--- config.mk ---
export PLATFORM = asap7
export DESIGN_NAME = ir_carrier_detector
export DESIGN_NICKNAME = d
export VERILOG_FILES = /design/src/rtl/ir_carrier_detector.sv
export SDC_FILE = /design/constraint.sdc
export NUM_CORES = 1
export LEC_CHECK = 0
export BUFFER_PORTS_ARGS = -buffer_cell BUFx2_ASAP7_75t_R
export CORE_ASPECT_RATIO = 1.2
export CORE_MARGIN = 0.75
export CORE_UTILIZATION = 45
export CORNER = TC
export CTS_CLUSTER_DIAMETER = 10
export DETAILED_ROUTE_END_ITERATION = 8
export PLACE_DENSITY = 0.67
export SKIP_CTS_REPAIR_TIMING = 1
export SYNTH_ARGS = -nofsm -noshare
export SYNTH_HDL_FRONTEND = slang
export SYNTH_SLANG_ARGS = --single-unit
--- constraint.sdc ---
# times in ps, capacitances in fF
create_clock -name i_clk -period 430 [get_ports i_clk]
set_input_delay 64.5 -clock i_clk [delete_from_list [all_inputs] [get_ports i_clk]]
set_output_delay 64.5 -clock i_clk [all_outputs]
set_load 2 [all_outputs]
--- src/rtl/ir_carrier_detector.sv ---
// IR carrier detector: measures rising-edge period of the receiver output, classifies it
// into one of three carrier bins, locks after a run of matching periods, reports burst length.
module ir_carrier_detector #(
   parameter int PERIOD_A   = 400,
   parameter int PERIOD_B   = 600,
   parameter int PERIOD_C   = 800,
   parameter int TOL        = 40,
   parameter int LOCK_COUNT = 4,
   parameter int TIMEOUT    = 2000,
   parameter int CNT_W      = 16
) (
   input  logic             i_clk,
   input  logic             i_rst,
   input  logic             i_rx_in,
   output logic             o_carrier_valid,
   output logic [1:0]       o_carrier_code,
   output logic             o_period_strobe,
   output logic [CNT_W-1:0] o_period_out,
   output logic             o_burst_done,
   output logic [15:0]      o_burst_count
);

   localparam int MC_W = $clog2(LOCK_COUNT + 1);

   typedef enum logic [1:0] {S_IDLE, S_ACQ, S_LOCK} state_t;

   state_t            r_state, w_state_nxt;
   logic              r_sync1, r_sync2, r_sync2_d;
   logic [CNT_W-1:0]  r_per_cnt;
   logic [1:0]        r_cand, w_cand_nxt;
   logic [MC_W-1:0]   r_match, w_match_nxt;
   logic [1:0]        r_code, w_code_nxt;
   logic [15:0]       r_bcnt, w_bcnt_nxt;
   logic              r_done, w_done_nxt;
   logic              r_strobe;
   logic [CNT_W-1:0]  r_period;
   logic              w_rise, w_tmo;
   logic [1:0]        w_cls;

   // Unsigned distance so small periods never wrap into a bin.
   function automatic logic in_bin(input logic [CNT_W-1:0] p, input int nom);
      logic [CNT_W-1:0] n, d;
      n = CNT_W'(nom);
      d = (p >= n) ? (p - n) : (n - p);
      return (d <= CNT_W'(TOL));
   endfunction

   function automatic logic [1:0] classify(input logic [CNT_W-1:0] p);
      if (in_bin(p, PERIOD_A))      return 2'd1;
      else if (in_bin(p, PERIOD_B)) return 2'd2;
      else if (in_bin(p, PERIOD_C)) return 2'd3;
      else                          return 2'd0;
   endfunction

   assign w_rise = r_sync2 & ~r_sync2_d;
   assign w_tmo  = (r_per_cnt == CNT_W'(TIMEOUT));
   assign w_cls  = classify(r_per_cnt);

   always_ff @(posedge i_clk) begin
      if (i_rst) begin
         r_sync1   <= 1'b0;
         r_sync2   <= 1'b0;
         r_sync2_d <= 1'b0;
         r_per_cnt <= '0;
         r_state   <= S_IDLE;
         r_cand    <= '0;
         r_match   <= '0;
         r_code    <= '0;
         r_bcnt    <= '0;
         r_done    <= 1'b0;
         r_strobe  <= 1'b0;
         r_period  <= '0;
      end else begin
         r_sync1   <= i_rx_in;
         r_sync2   <= r_sync1;
         r_sync2_d <= r_sync2;
         if (w_rise)      r_per_cnt <= CNT_W'(1);
         else if (!w_tmo) r_per_cnt <= r_per_cnt + 1'b1;
         r_state   <= w_state_nxt;
         r_cand    <= w_cand_nxt;
         r_match   <= w_match_nxt;
         r_code    <= w_code_nxt;
         r_bcnt    <= w_bcnt_nxt;
         r_done    <= w_done_nxt;
         r_strobe  <= w_rise && (r_state != S_IDLE);
         if (w_rise && (r_state != S_IDLE)) r_period <= r_per_cnt;
      end
   end

   // A rise always takes priority over a coincident timeout.
   always_comb begin
      w_state_nxt = r_state;
      w_cand_nxt  = r_cand;
      w_match_nxt = r_match;
      w_code_nxt  = r_code;
      w_bcnt_nxt  = r_bcnt;
      w_done_nxt  = 1'b0;
      case (r_state)
         S_IDLE: begin
            if (w_rise) begin
               w_state_nxt = S_ACQ;
               w_cand_nxt  = '0;
               w_match_nxt = '0;
            end
         end
         S_ACQ: begin
            if (w_rise) begin
               if ((w_cls != 2'd0) && (w_cls == r_cand)) begin
                  w_match_nxt = r_match + 1'b1;
                  if ((r_match + 1'b1) == MC_W'(LOCK_COUNT)) begin
                     w_state_nxt = S_LOCK;
                     w_code_nxt  = w_cls;
                     w_bcnt_nxt  = 16'(LOCK_COUNT);
                  end
               end else if (w_cls != r_cand) begin
                  w_cand_nxt  = w_cls;
                  w_match_nxt = (w_cls != 2'd0) ? MC_W'(1) : '0;
                  if ((w_cls != 2'd0) && (LOCK_COUNT == 1)) begin
                     w_state_nxt = S_LOCK;
                     w_code_nxt  = w_cls;
                     w_bcnt_nxt  = 16'd1;
                  end
               end
            end else if (w_tmo) begin
               w_state_nxt = S_IDLE;
            end
         end
         S_LOCK: begin
            if (w_rise) begin
               if (w_cls == r_code) begin
                  if (r_bcnt != 16'hFFFF) w_bcnt_nxt = r_bcnt + 1'b1;
               end else begin
                  w_state_nxt = S_ACQ;
                  w_cand_nxt  = w_cls;
                  w_match_nxt = (w_cls != 2'd0) ? MC_W'(1) : '0;
                  w_code_nxt  = '0;
                  w_done_nxt  = 1'b1;
               end
            end else if (w_tmo) begin
               w_state_nxt = S_IDLE;
               w_code_nxt  = '0;
               w_done_nxt  = 1'b1;
            end
         end
         default: w_state_nxt = S_IDLE;
      endcase
   end

   always_comb begin
      o_carrier_valid = (r_state == S_LOCK);
      o_carrier_code  = (r_state == S_LOCK) ? r_code : 2'd0;
      o_period_strobe = r_strobe;
      o_period_out    = r_period;
      o_burst_done    = r_done;
      o_burst_count   = r_bcnt;
   end

endmodule

Word-level counts from Yosys, hierarchy flattened
Index checks and enable logic that the tools add are counted.
{ "classes": {"n_addsub": 9, "n_lt_le_gt_ge": 6, "n_eq_ne": 24, "n_mux": 49, "n_bitwise": 3, "reduce_logical": 14} }
{ "op_table": {"columns": ["op", "count"], "rows": [
  ["16-bit 2-to-1 mux", 9],
  ["16-bit by 6-bit <= comparator with 1-bit output, second input constant", 3],
  ["2-bit 2-to-1 mux", 23],
  ["16-bit by 1-bit adder with 16-bit output, second input constant", 2],
  ["16-bit by 10-bit greater-or-equal comparator with 1-bit output, second input constant", 2],
  ["16-bit case mux with 2 select lines", 1],
  ["10-bit by 16-bit subtractor with 16-bit output, first input constant", 2],
  ["16-bit by 10-bit subtractor with 16-bit output, second input constant", 2],
  ["3-bit 2-to-1 mux", 6],
  ["16-bit by 11-bit equality test with 1-bit output, second input constant", 1],
  ["16-bit by 9-bit greater-or-equal comparator with 1-bit output, second input constant", 1],
  ["16-bit inequality test, second input constant", 1],
  ["2-bit inequality test, second input constant", 8],
  ["16-bit by 9-bit subtractor with 16-bit output, second input constant", 1],
  ["9-bit by 16-bit subtractor with 16-bit output, first input constant", 1],
  ["7-bit AND reduction", 2],
  ["3-bit inequality test, second input constant", 4],
  ["2-bit case mux with 3 select lines", 2],
  ["6-bit AND reduction", 2],
  ["3-bit case mux with 3 select lines", 1],
  ["1-bit 2-to-1 mux", 6],
  ["2-bit by 1-bit inequality test with 1-bit output, second input constant", 3],
  ["2-bit nonzero test", 3],
  ["2-bit equality test", 2],
  ["14 further kinds", 17]
]} }
{ "word_totals": {"reg_bits": 62, "out_inout_bits": 37, "wordCells": 118} }

Logic depth before layout (Yosys ltp)
Gate-level depths: netlist (run 1).
{ "logic_depth": {"depth_word": 12, "depth_mapped": 13} }

Worst setup path before layout (run 1)
No wires, ideal clock.
{ "synth_timing": {"path_kind": "reg2reg", "startpoint": "register r_per_cnt[4]", "endpoint": "register r_bcnt[2] (netlist: o_burst_count[2])", "setup_time_ps": 20.6, "t_arrival_ps": 458.5, "setup_slack_ps": -49.1, "stages_incl_launch_ff": 13, "path_cell_list": "DFFHQNx1 BUFx3 OR3x1 AO21x1 AND2x2 OR5x1 AO211x2 NAND2x1 XNOR2x2 OR4x1 BUFx3 NAND3x1 AND4x1"} }
{ "synth_between": {"elab_chain_cells": 10} }
{ "synth_rtl": {"columns": ["item", "line", "source"], "rows": [
  ["from (decl)", "29", "logic [CNT_W-1:0] r_per_cnt;"],
  ["from (signal assigned)", "78", "else if (!w_tmo) r_per_cnt <= r_per_cnt + 1'b1;"],
  ["10-bit by 16-bit subtractor with 16-bit output (tied with other cells)", "44", "d = (p >= n) ? (p - n) : (n - p);"],
  ["16-bit 2-to-1 mux", "44", null],
  ["16-bit by 6-bit <= comparator with 1-bit output", "45", "return (d <= CNT_W'(TOL));"],
  ["2-bit 2-to-1 mux", "51", "else if (in_bin(p, PERIOD_C)) return 2'd3;"],
  ["2-bit 2-to-1 mux", "50", "else if (in_bin(p, PERIOD_B)) return 2'd2;"],
  ["2-bit 2-to-1 mux (*)", "49", "if (in_bin(p, PERIOD_A)) return 2'd1;"],
  ["2-bit equality test or 2-bit nonzero test (tied branches)", "108", "if ((w_cls != 2'd0) && (w_cls == r_cand)) begin"],
  ["1-bit logical AND", "108", null],
  ["2-bit inequality test (no source line)", null, null],
  ["7-bit AND reduction (no source line) (*)", null, null],
  ["to (signal assigned)", "83", "r_bcnt <= w_bcnt_nxt;"],
  ["to (decl)", "33", "logic [15:0] r_bcnt, w_bcnt_nxt;"]
]} }
Every way passes the cells marked *; elsewhere a longest branch is shown, timed or not.
A chain may end at the register's enable or synchronous reset.

Worst setup path in the final report (run 1)
{ "layout_timing": {"startpoint": "register r_per_cnt[6]", "endpoint": "register r_bcnt[10] (netlist: o_burst_count[10])"} }
Same word-level chain as after synthesis.

==> results.ini, run 1 <==
[finish]
area_delta_synth_final_pct=24.5
layout_commonest_cell=BUFx3
register_area_um2=18.1
multiInputGateArea_um2=35.1
final_cell_mix=BUFx3, INVx1, DFFHQNx1, BUFx2, NAND2x1
fin_nets=587
n_antenna_cell=0
final_core_util=0.572
fillers=660
drive_gt1_frac=0.413

[die]
core_um2=125
start_util=0.460
die_area_um2=164
io_pins=40
die_h_um=13.9
rows=45
die_width_um=11.8

[logic_synthesis]
ys_warn_count=1
synth_compound_area_frac=0.255
synth_area_per_cell_um2=0.120
synthSimpleGateAreaFrac=0.314
synth_comb_area_leader=simple AND/OR/NAND/NOR gates
synth_area_leader_cell=DFFHQNx1
synthTopCellsByArea=DFFHQNx1, NAND2x1, OA211x2
netlist_area_um2=57.3
synth.net_count=482
ys_ff_latch=62
synth.yosys.seq_area_share=0.316
synth_cell_types=39
synthAdderAreaFrac=0.00229
synth_top_area_frac=0.316
synthCells=479
synth_xor_xnor_area_share=0.0255

[pwr]
p_comb_frac=0.061
p_int_mw=0.276
power_switching_mw=0.0830
peakVddDrop_v=0.00210
p_leak_nw=82.5
p_per_area_nw_per_um2=5030
power.share.sequential=0.486
power.share.clock=0.453
switching_share=0.231
power_mw=0.359

[clock_tree]
cts_tree=built
cts_made_buffers=9
htree_levels=3
path_clk_slew_ps=23
clockBufferDepth=2
cts_root_buffer=BUFx4
insertion_delay_ps=63
cts_sinks=62

[sta]
period_minus_slack_ps=453
fin_worst_skew_ps=4.42
hold_slack_ps=17.8
max_freq_mhz=2210
final_max_slew_viol_count=0
tightest_slew_ps=127
setup-violations-final=21
finalWorstSetupSlack_ps=-23.4
hold_viol_final=0
rsz0062_at_grt=yes
fin_crit_sh=1.05
maxSlewHeadroom=0.604

[detailed_routing]
drtIter0Drc=117
route.m3.wl_um=693
via_per_inst=7.04
vias=4782
ant_nets=0
detail_route.wl_per_cell_um=1.83
m4_length_um=88
totalWireLength_mm=1.24
drt-pass1-iter-count=3
drc=0
m2Wirelength_um=429

[setup_path]
cp_max_fo=16
cp-end-kind=register
cp-start-kind=register
crit_required_ps=489
arrival_ps=512
path_class=register to register

[outcome]
violations=setup timing
status=complete, but fails checks

[grt]
grt_pass1_wl_mm=1.99
grt_usage=0.0927
grt_overflow_total=0
grt_max_degree=56
grt_pass1_vias=4408

[placed_design]
place_ws_ps=-15.1
portBuffers=39
gp_congestion=0.534
dp_hpwl_um=931

[flow_run]
cap_violations=0

[min_path]
hold_path.class=input pin to register

## worst max-delay path, cell delays in order (launching register included)
cell      delay, ps
DFFHQNx1         68
BUFx3            30
OR4x1            38
OA211x2          34
AND2x2           21
OR4x1            39
AOI221x1         21
AOI211x1         15
OR4x1            41
OR4x1            48
BUFx6f           28
AO32x1           32
AO32x1           30
## cell usage after synthesis (all sizes together)
cell type / number
OA33: 1
AO22: 1
AO21: 22
AOI211: 6
NAND3: 6
XOR2: 4
AOI221: 1
AOI21: 8
AO221: 4
OAI21: 10
AND5: 5
MAJ: 1
OAI22: 2
OR4: 17
AO211: 1
AO31: 1
AND4: 10
BUF: 30
NOR3: 2
OR2: 13
OA211: 26
NOR2: 14
AND3: 33
DFFHQN: 62
AND2: 25
OR3: 26
XNOR2: 5
NAND2: 38
OA21: 12
INV: 63
OA22: 2
OR5: 2
OA221: 1
AO32: 25
## power groups by stage
stage	combinational [mW]	clock [mW]	sequential, mW
after detailed placement	0.0217	0	0.182
final	0.0220	0.163	0.175
after floorplan	0.0176	0	0.181
after CTS	0.0218	0.164	0.175
after global routing	0.0229	0.169	0.175
after global placement	0.0215	0	0.182
## cell families (layout without fill, tap and decap cells)
family / count (synthesis) / in the layout
xor gates and xnor gates: 9 / 9
adders and majority gates: 1 / 1
buffers and inverters: 93 / 202
AOI/OAI and AO/OA: 123 / 123
and+or+nand+nor: 191 / 192
DFF: 62 / 62
## cell type report
cell class,count,area share
Inverter,63,0.0386
Clock buffer,14,0.0286
Clock inverter,2,0.00266
Multi-Input combinational cell,325,0.493
Tap cell,90,0.0368
Timing Repair Buffer,123,0.147
Sequential cell,62,0.254
## through the flow
step | std cells | TNS [ps] | cell area [um2]
finish | 679 | -314 | 71.3
global placement | 652 | -119 | 67.8
global route | 679 | -523 | 71.3
CTS | 668 | -234 | 70.0
floorplan | 479 | -415 | 58.2
detailed placement | 652 | -172 | 67.8
## routing by layer
layer  vias up  track usage  part of all wire
M7           -            0                 0
M6           0            0                 0
M5           0       0.0257             0.023
M4          35       0.0238             0.071
M3         235        0.212              0.56
M2        2585        0.182              0.35
M1        1927            -                 -
## state kept, by name, indices dropped and copies added, names as in the netlist, 2 cells and up
signal / cells
r_cand: 2
r_per_cnt: 16
r_state: 2
r_match: 3
r_code: 2
o_period_out: 16
o_burst_count: 16
## path summary, 6_finish.rpt
path	startpoint	endpoint	slack, ps	cells past startpoint
worst max-delay path	r_per_cnt[6]	o_burst_count[10]	-23	12
worst min-delay path	i_rx_in	r_sync1	18	2
worst max register to register	r_per_cnt[6]	o_burst_count[10]	-23	12
worst min register to register	r_sync1	r_sync2	50	1
Note: power is estimated with default switching activity, not from simulation.
==> run 2: changes to the inputs <==
--- a/config.mk
+++ b/config.mk
@@ -13,7 +13,6 @@
 export CTS_CLUSTER_DIAMETER = 10
 export DETAILED_ROUTE_END_ITERATION = 8
 export PLACE_DENSITY = 0.67
-export SKIP_CTS_REPAIR_TIMING = 1
 export SYNTH_ARGS = -nofsm -noshare
 export SYNTH_HDL_FRONTEND = slang
 export SYNTH_SLANG_ARGS = --single-unit
==> results.ini, run 2 (synthesized netlist as in run 1, its figures left out) <==
[die]
core_um2=125  ; unchanged
io_pins=40  ; unchanged
die_area_um2=164  ; unchanged
start_util=0.460  ; unchanged
rows=45  ; unchanged
die_width_um=11.8  ; unchanged
die_h_um=13.9  ; unchanged

[setup_path]
r2r-end=o_burst_count[15]
r2r_slack_ps=-21  ; +2 ps
cp_max_fo=16  ; unchanged
arrival_ps=509  ; -3 ps
cp-end-kind=register
ff2ff_path_depth=11  ; -1
path_class=register to register
crit_required_ps=488  ; about the same
r2r_start=r_per_cnt[3]
cp-start-kind=register

[finish]
final_cell_mix=BUFx3, INVx1, DFFHQNx1, BUFx2, NAND2x1
drive_gt1_frac=0.416  ; +0.00368
layout_commonest_cell=BUFx3
n_antenna_cell=0  ; unchanged
fillers=658  ; -0.30%
fin_area_um2=71.5  ; +0.18%
fin_nets=589  ; +0.34%
fin_cells=681  ; +0.29%
area_delta_synth_final_pct=24.7

[pwr]
peakVddDrop_v=0.00210  ; -0.10%
p_leak_nw=82.8  ; +0.32%
p_per_area_nw_per_um2=5020  ; -0.28%
power_mw=0.359  ; about the same

[sta]
finalWorstSetupSlack_ps=-21.1  ; +2.38 ps
setup-violations-final=20  ; -4.8%
fin_worst_skew_ps=4.37  ; -0.0552 ps
maxSlewHeadroom=0.603  ; about the same
hold_viol_final=0  ; unchanged
tightest_slew_ps=127  ; +0.187 ps
fin_crit_sh=1.05  ; -0.00553
final_max_slew_viol_count=0  ; unchanged
rsz0062_at_grt=yes
finalSetupTns_ps=-261  ; +53.0 ps
max_freq_mhz=2220  ; +0.53%
period_minus_slack_ps=451  ; -2.38 ps

[placed_design]
dp_hpwl_um=931  ; unchanged
portBuffers=39  ; unchanged
place_inst=652  ; unchanged
dpl_cell_area_um2=67.8  ; unchanged
place_ws_ps=-15.1  ; unchanged
gp_congestion=0.534  ; unchanged

[grt]
grt_usage=0.0935  ; +0.000819
grt_pass1_wl_mm=2.01  ; +0.75%
grt_overflow_total=0  ; unchanged
grt_max_degree=56  ; unchanged
grt_pass1_vias=4470  ; +1.4%

[min_path]
whs_endpoint=r_sync1
hold-path-cell-count=2  ; unchanged
hold_start=i_rx_in
hold_path.class=input pin to register

[detailed_routing]
drtIter0Drc=145  ; +24%
via_per_inst=7.12  ; +1.1%
totalWireLength_mm=1.24  ; -0.32%
drt-pass1-iter-count=3  ; unchanged
drc=0  ; unchanged
detail_route.wl_per_cell_um=1.81  ; -0.62%
ant_nets=0  ; unchanged
vias=4850  ; +1.4%

[clock_tree]
insertion_delay_ps=63  ; about the same
path_clk_slew_ps=23  ; about the same
cts_sinks=62  ; unchanged
cts_root_buffer=BUFx4
htree_levels=3  ; unchanged
cts_made_buffers=9  ; unchanged
clockBufferDepth=2  ; unchanged
cts_tree=built

[outcome]
violations=setup timing
status=complete, but fails checks

[flow_run]
cap_violations=0  ; unchanged

-- run 2: cell types whose count changed in the layout (fill, tap and decap cells not counted) --
cell and delta:
BUFx3 +3, BUFx6f -1, DFFHQNx1 -1, DFFHQNx2 +1
-- run 2: worst max-delay path by stage --
stage / from / end / slack, ps / depth (start not counted)
3_3_place_gp: r_per_cnt[6] / o_burst_count[10] / -11 / 12
3_5_place_dp: r_per_cnt[3] / o_burst_count[10] / -15 / 11
5_1_grt: r_per_cnt[7] / o_burst_count[15] / -32 / 11
4_1_cts: r_per_cnt[3] / o_burst_count[6] / -18 / 11
6_report: r_per_cnt[3] / o_burst_count[15] / -21 / 11
2_1_floorplan: o_burst_count[0] / o_burst_count[2] / -38 / 11
-- run 2: repair_timing --
action,4_1_cts,5_1_grt
endpoints found under the hold margin,0,0
setup endpoints to repair,20,25
gates cloned,0,1
hold buffers,0,0
gates resized for setup,3,4
pin swaps,14,10
setup buffers,10,2
-- run 2: metrics by stage --
| step | util | hold slack [ps] |
|---|---|---|
| after global routing | 0.573 | 13.8 |
| final | 0.573 | 17.9 |
| after global placement | 0.544 | 50.9 |
| after CTS | 0.570 | 15.6 |
| after detailed placement | 0.544 | 49.5 |
| after floorplan | - | 48.9 |
-- run 2: layout make-up --
class | count | area (um2) | share of cell area
multi-input cells | 325 | 35.1 | 0.492
clock buffers | 14 | 2.04 | 0.0286
flip-flops and latches | 62 | 18.1 | 0.253
well taps | 90 | 2.62 | 0.0367
clock inverters | 2 | 0.190 | 0.00265
repair buffers | 125 | 10.6 | 0.148
inverters | 63 | 2.76 | 0.0386
-- run 2: worst max-delay path: stages, from the launching register on --
cell and delay (ps):
DFFHQNx2 75, AND5x2 42, OR4x1 40, AO31x2 21
AO32x1 38, OR3x1 40, NAND2x2 18, XNOR2x2 37
OR4x1 43, BUFx6f 28, AO32x1 32, AO32x1 30
-- run 2: report_power, final --
group / internal [mW] / switching, mW
Clock: 0.0944 / 0.0678
Sequential: 0.172 / 0.00216
Combinational: 0.00937 / 0.0126
-- run 2: routing by layer --
metal  routed length, um  part of all wire  global-route usage  up-vias
M1                     -                 -                   -     1931
M2                   433              0.35               0.183     2656
M3                   686              0.56               0.214      226
M6                     0                 0                   0        0
M7                     0                 0                   0        -
M5                    31             0.025              0.0269        0
M4                    84             0.068              0.0240       37
==> run 3: changes to the inputs <==
--- a/config.mk
+++ b/config.mk
@@ -5,6 +5,7 @@
 export SDC_FILE = /design/constraint.sdc
 export NUM_CORES = 1
 export LEC_CHECK = 0
+export ABC_AREA = 1
 export BUFFER_PORTS_ARGS = -buffer_cell BUFx2_ASAP7_75t_R
 export CORE_ASPECT_RATIO = 1.2
 export CORE_MARGIN = 0.75
@@ -12,7 +13,7 @@
 export CORNER = TC
 export CTS_CLUSTER_DIAMETER = 10
 export DETAILED_ROUTE_END_ITERATION = 8
-export PLACE_DENSITY = 0.67
+export PLACE_DENSITY_LB_ADDON = 0.3
 export SYNTH_ARGS = -nofsm -noshare
 export SYNTH_HDL_FRONTEND = slang
 export SYNTH_SLANG_ARGS = --single-unit
==> results.ini, run 3 <==
[outcome]
status=complete, but fails checks
violations=setup timing

[setup_path]
crit_chain=NAND2x2, OAI21x1, BUFx3, OAI21x1, NOR2x1, NAND3x1, NOR2x1, NAND3x2, OAI21x1, XOR2x2, NOR2x1, AO21x1, BUFx10, NAND3x1, AOI21x1
arrival_ps=504  ; -4 ps
crit_required_ps=491  ; +3 ps
cp-start-kind=register
critPathSlowestCell=DFFHQNx2
path_class=register to register
cp_max_fo=16  ; unchanged
cp-end-kind=register
cpPeakStageDelay_ps=81  ; +6 ps

[die]
die_h_um=15.9  ; +14%
die_area_um2=214  ; +31%
start_util=0.461  ; +0.00192
core_um2=168  ; +34%
rows=52  ; +16%
die_width_um=13.5  ; +14%
io_pins=40  ; unchanged

[finish]
final_cell_mix=INVx1, BUFx3, DFFHQNx1, NOR2x1
fin_area_um2=92.4  ; +29%
multiInputGateArea_um2=51.5  ; +46%
fin_nets=799  ; +36%
area_delta_synth_final_pct=19.6
register_area_um2=18.1  ; about the same
final_core_util=0.552  ; -0.0215
layout_commonest_cell=INVx1
n_antenna_cell=0  ; unchanged
fillers=859  ; +31%
drive_gt1_frac=0.361  ; -0.0554

[detailed_routing]
detail_route.wl_per_cell_um=1.74  ; -4.4%
totalWireLength_mm=1.57  ; +27%
via_per_inst=6.48  ; -9.0%
m4_length_um=97  ; +15%
route.m3.wl_um=877  ; +28%
ant_nets=0  ; unchanged
drc=0  ; unchanged
vias=5868  ; +21%
drtIter0Drc=95  ; -34%
drt-pass1-iter-count=4  ; +1
m2Wirelength_um=556  ; +28%

[grt]
grt_pass1_vias=5551  ; +24%
grt_overflow_total=0  ; unchanged
grt_usage=0.0949  ; +0.00135
grt_pass1_wl_mm=2.57  ; +28%
grt_max_degree=28  ; -50%

[placed_design]
dpl_cell_area_um2=88.0  ; +30%
place_ws_ps=-23.8  ; -8.66 ps
portBuffers=39  ; unchanged
dp_hpwl_mm=1.26  ; +35%
gp_congestion=0.591  ; +11%

[logic_synthesis]
synthTopCellsByArea=DFFHQNx1, OAI21x1, AOI21x1
ys.flop_type=DFFHQNx1
netlist_area_um2=77.3  ; +35%
synth-async-reset-ratio=0  ; unchanged
synth_cell_types=37  ; -5.1%
synth_area_per_cell_um2=0.115  ; -3.8%
synth.yosys.seq_area_share=0.234  ; -0.0818
synth.net_count=675  ; +40%
synth_area_leader_cell=DFFHQNx1
synth_commonest_cells=INVx1, DFFHQNx1, NOR2x1, NAND2x1, OAI21x1
synthCells=672  ; +40%
ys_ff_latch=62  ; unchanged
ys_warn_count=1  ; unchanged
synth_top_area_frac=0.234  ; -0.0818
synth.most_common_cell=INVx1

[pwr]
p_per_area_nw_per_um2=5440  ; +8.4%
power_switching_mw=0.188  ; +130%
power.share.clock=0.295  ; -0.157
switching_share=0.373  ; +0.143
p_leak_nw=105  ; +27%
p_int_mw=0.315  ; +14%
power.share.sequential=0.381  ; -0.105
power_mw=0.503  ; +40%
peakVddDrop_v=0.00210  ; about the same
p_comb_frac=0.324  ; +0.263

[clock_tree]
cts_tree=built
cts_sinks=62  ; unchanged
cts_made_buffers=9  ; unchanged
ctsHoldBuffers=0  ; unchanged
insertion_delay_ps=67  ; +4 ps
path_clk_slew_ps=27  ; +4 ps
htree_levels=3  ; unchanged
clockBufferDepth=2  ; unchanged
cts_root_buffer=BUFx4

[flow_run]
cap_violations=0  ; unchanged

[sta]
rsz0062_at_grt=yes
final_max_slew_viol_count=0  ; unchanged
fin_crit_sh=1.03  ; -0.0167
fin_worst_skew_ps=5.82  ; +1.45 ps
hold_viol_final=0  ; unchanged
finalWorstSetupSlack_ps=-13.9  ; +7.18 ps
tightest_slew_ps=154  ; +27.3 ps
period_minus_slack_ps=444  ; -7.18 ps
max_freq_mhz=2250  ; +1.6%
setup-violations-final=23  ; +15%
maxSlewHeadroom=0.518  ; -0.0855

[min_path]
hold_path.class=input pin to register

run 3: cell types whose count changed after synthesis, moves of 13 or more:
cell / before / now
NOR2x1: 14 / 61
OAI21x1: 10 / 56
AOI21x1: 8 / 51
INVx1: 63 / 104
OA21x2: 12 / 44
NAND3x1: 6 / 33
AO32x1: 25 / 0
OA211x2: 26 / 1
NAND2x1: 37 / 57
OR3x1: 26 / 9
OR4x1: 17 / 2
AO21x1: 22 / 35
XOR2x2: 4 / 17
run 3: through the flow:
step,hold WS [ps],std cells,TNS [ps]
finish,15.4,905,-219
global route,9.92,905,-628
CTS,13.8,891,-261
detailed placement,49.6,870,-367
global placement,50.9,870,-264
floorplan,48.9,672,-412
run 3: final cells by class:
type,instances,area share
flip-flops and latches,62,0.196
repair buffers,144,0.138
multi-input cells,466,0.557
inverters,113,0.0555
well taps,104,0.0328
clock buffers,10,0.0147
clock inverters,6,0.00678
run 3: worst paths after layout:
check | startpoint | end | slack [ps] | cells after the start
worst min-delay path | i_rx_in | r_sync1 | 15 | 2
worst max register to register | r_per_cnt[7] | o_burst_count[11] | -14 | 15
worst min register to register | r_sync1 | r_sync2 | 50 | 1
worst max-delay path | r_per_cnt[7] | o_burst_count[11] | -14 | 15
run 3: routing by layer:
layer	vias up	part of all wire	global-route usage
M5	0	0.025	0.0260
M3	233	0.56	0.219
M7	-	0	0
M6	0	0	0
M1	2417	-	-
M4	44	0.062	0.0221
M2	3174	0.35	0.188
run 3: kinds of logic (layout without fill, tap and decap cells):
| logic type | Yosys count | after routing | share of synthesized area |
|---|---|---|---|
| AOI/OAI and AO/OA | 193 | 193 | 0.272 |
| xor gates and xnor gates | 18 | 18 | 0.0373 |
| buffers and inverters | 144 | 273 | 0.109 |
| DFF | 62 | 62 | 0.234 |
| and+or+nand+nor | 255 | 255 | 0.348 |
run 3: power groups by stage:
stage | registers [mW] | logic, mW | clock network [mW]
final | 0.192 | 0.163 | 0.148
after global routing | 0.192 | 0.171 | 0.155
after CTS | 0.192 | 0.160 | 0.149
after detailed placement | 0.199 | 0.157 | 0
after global placement | 0.199 | 0.155 | 0
after floorplan | 0.199 | 0.127 | 0
run 3: timing repair:
item	CTS	global route
resized for setup	5	9
pin swaps	11	9
setup buffers	5	14
endpoints found under the setup margin	25	25
run 3: worst max-delay path, delay by kind of cell (launching register included):
family	cells	cell delay (ps)
buf+inv	2	62
compound gates	5	105
simple gates	7	135
xor+xnor	1	44
flops	1	81
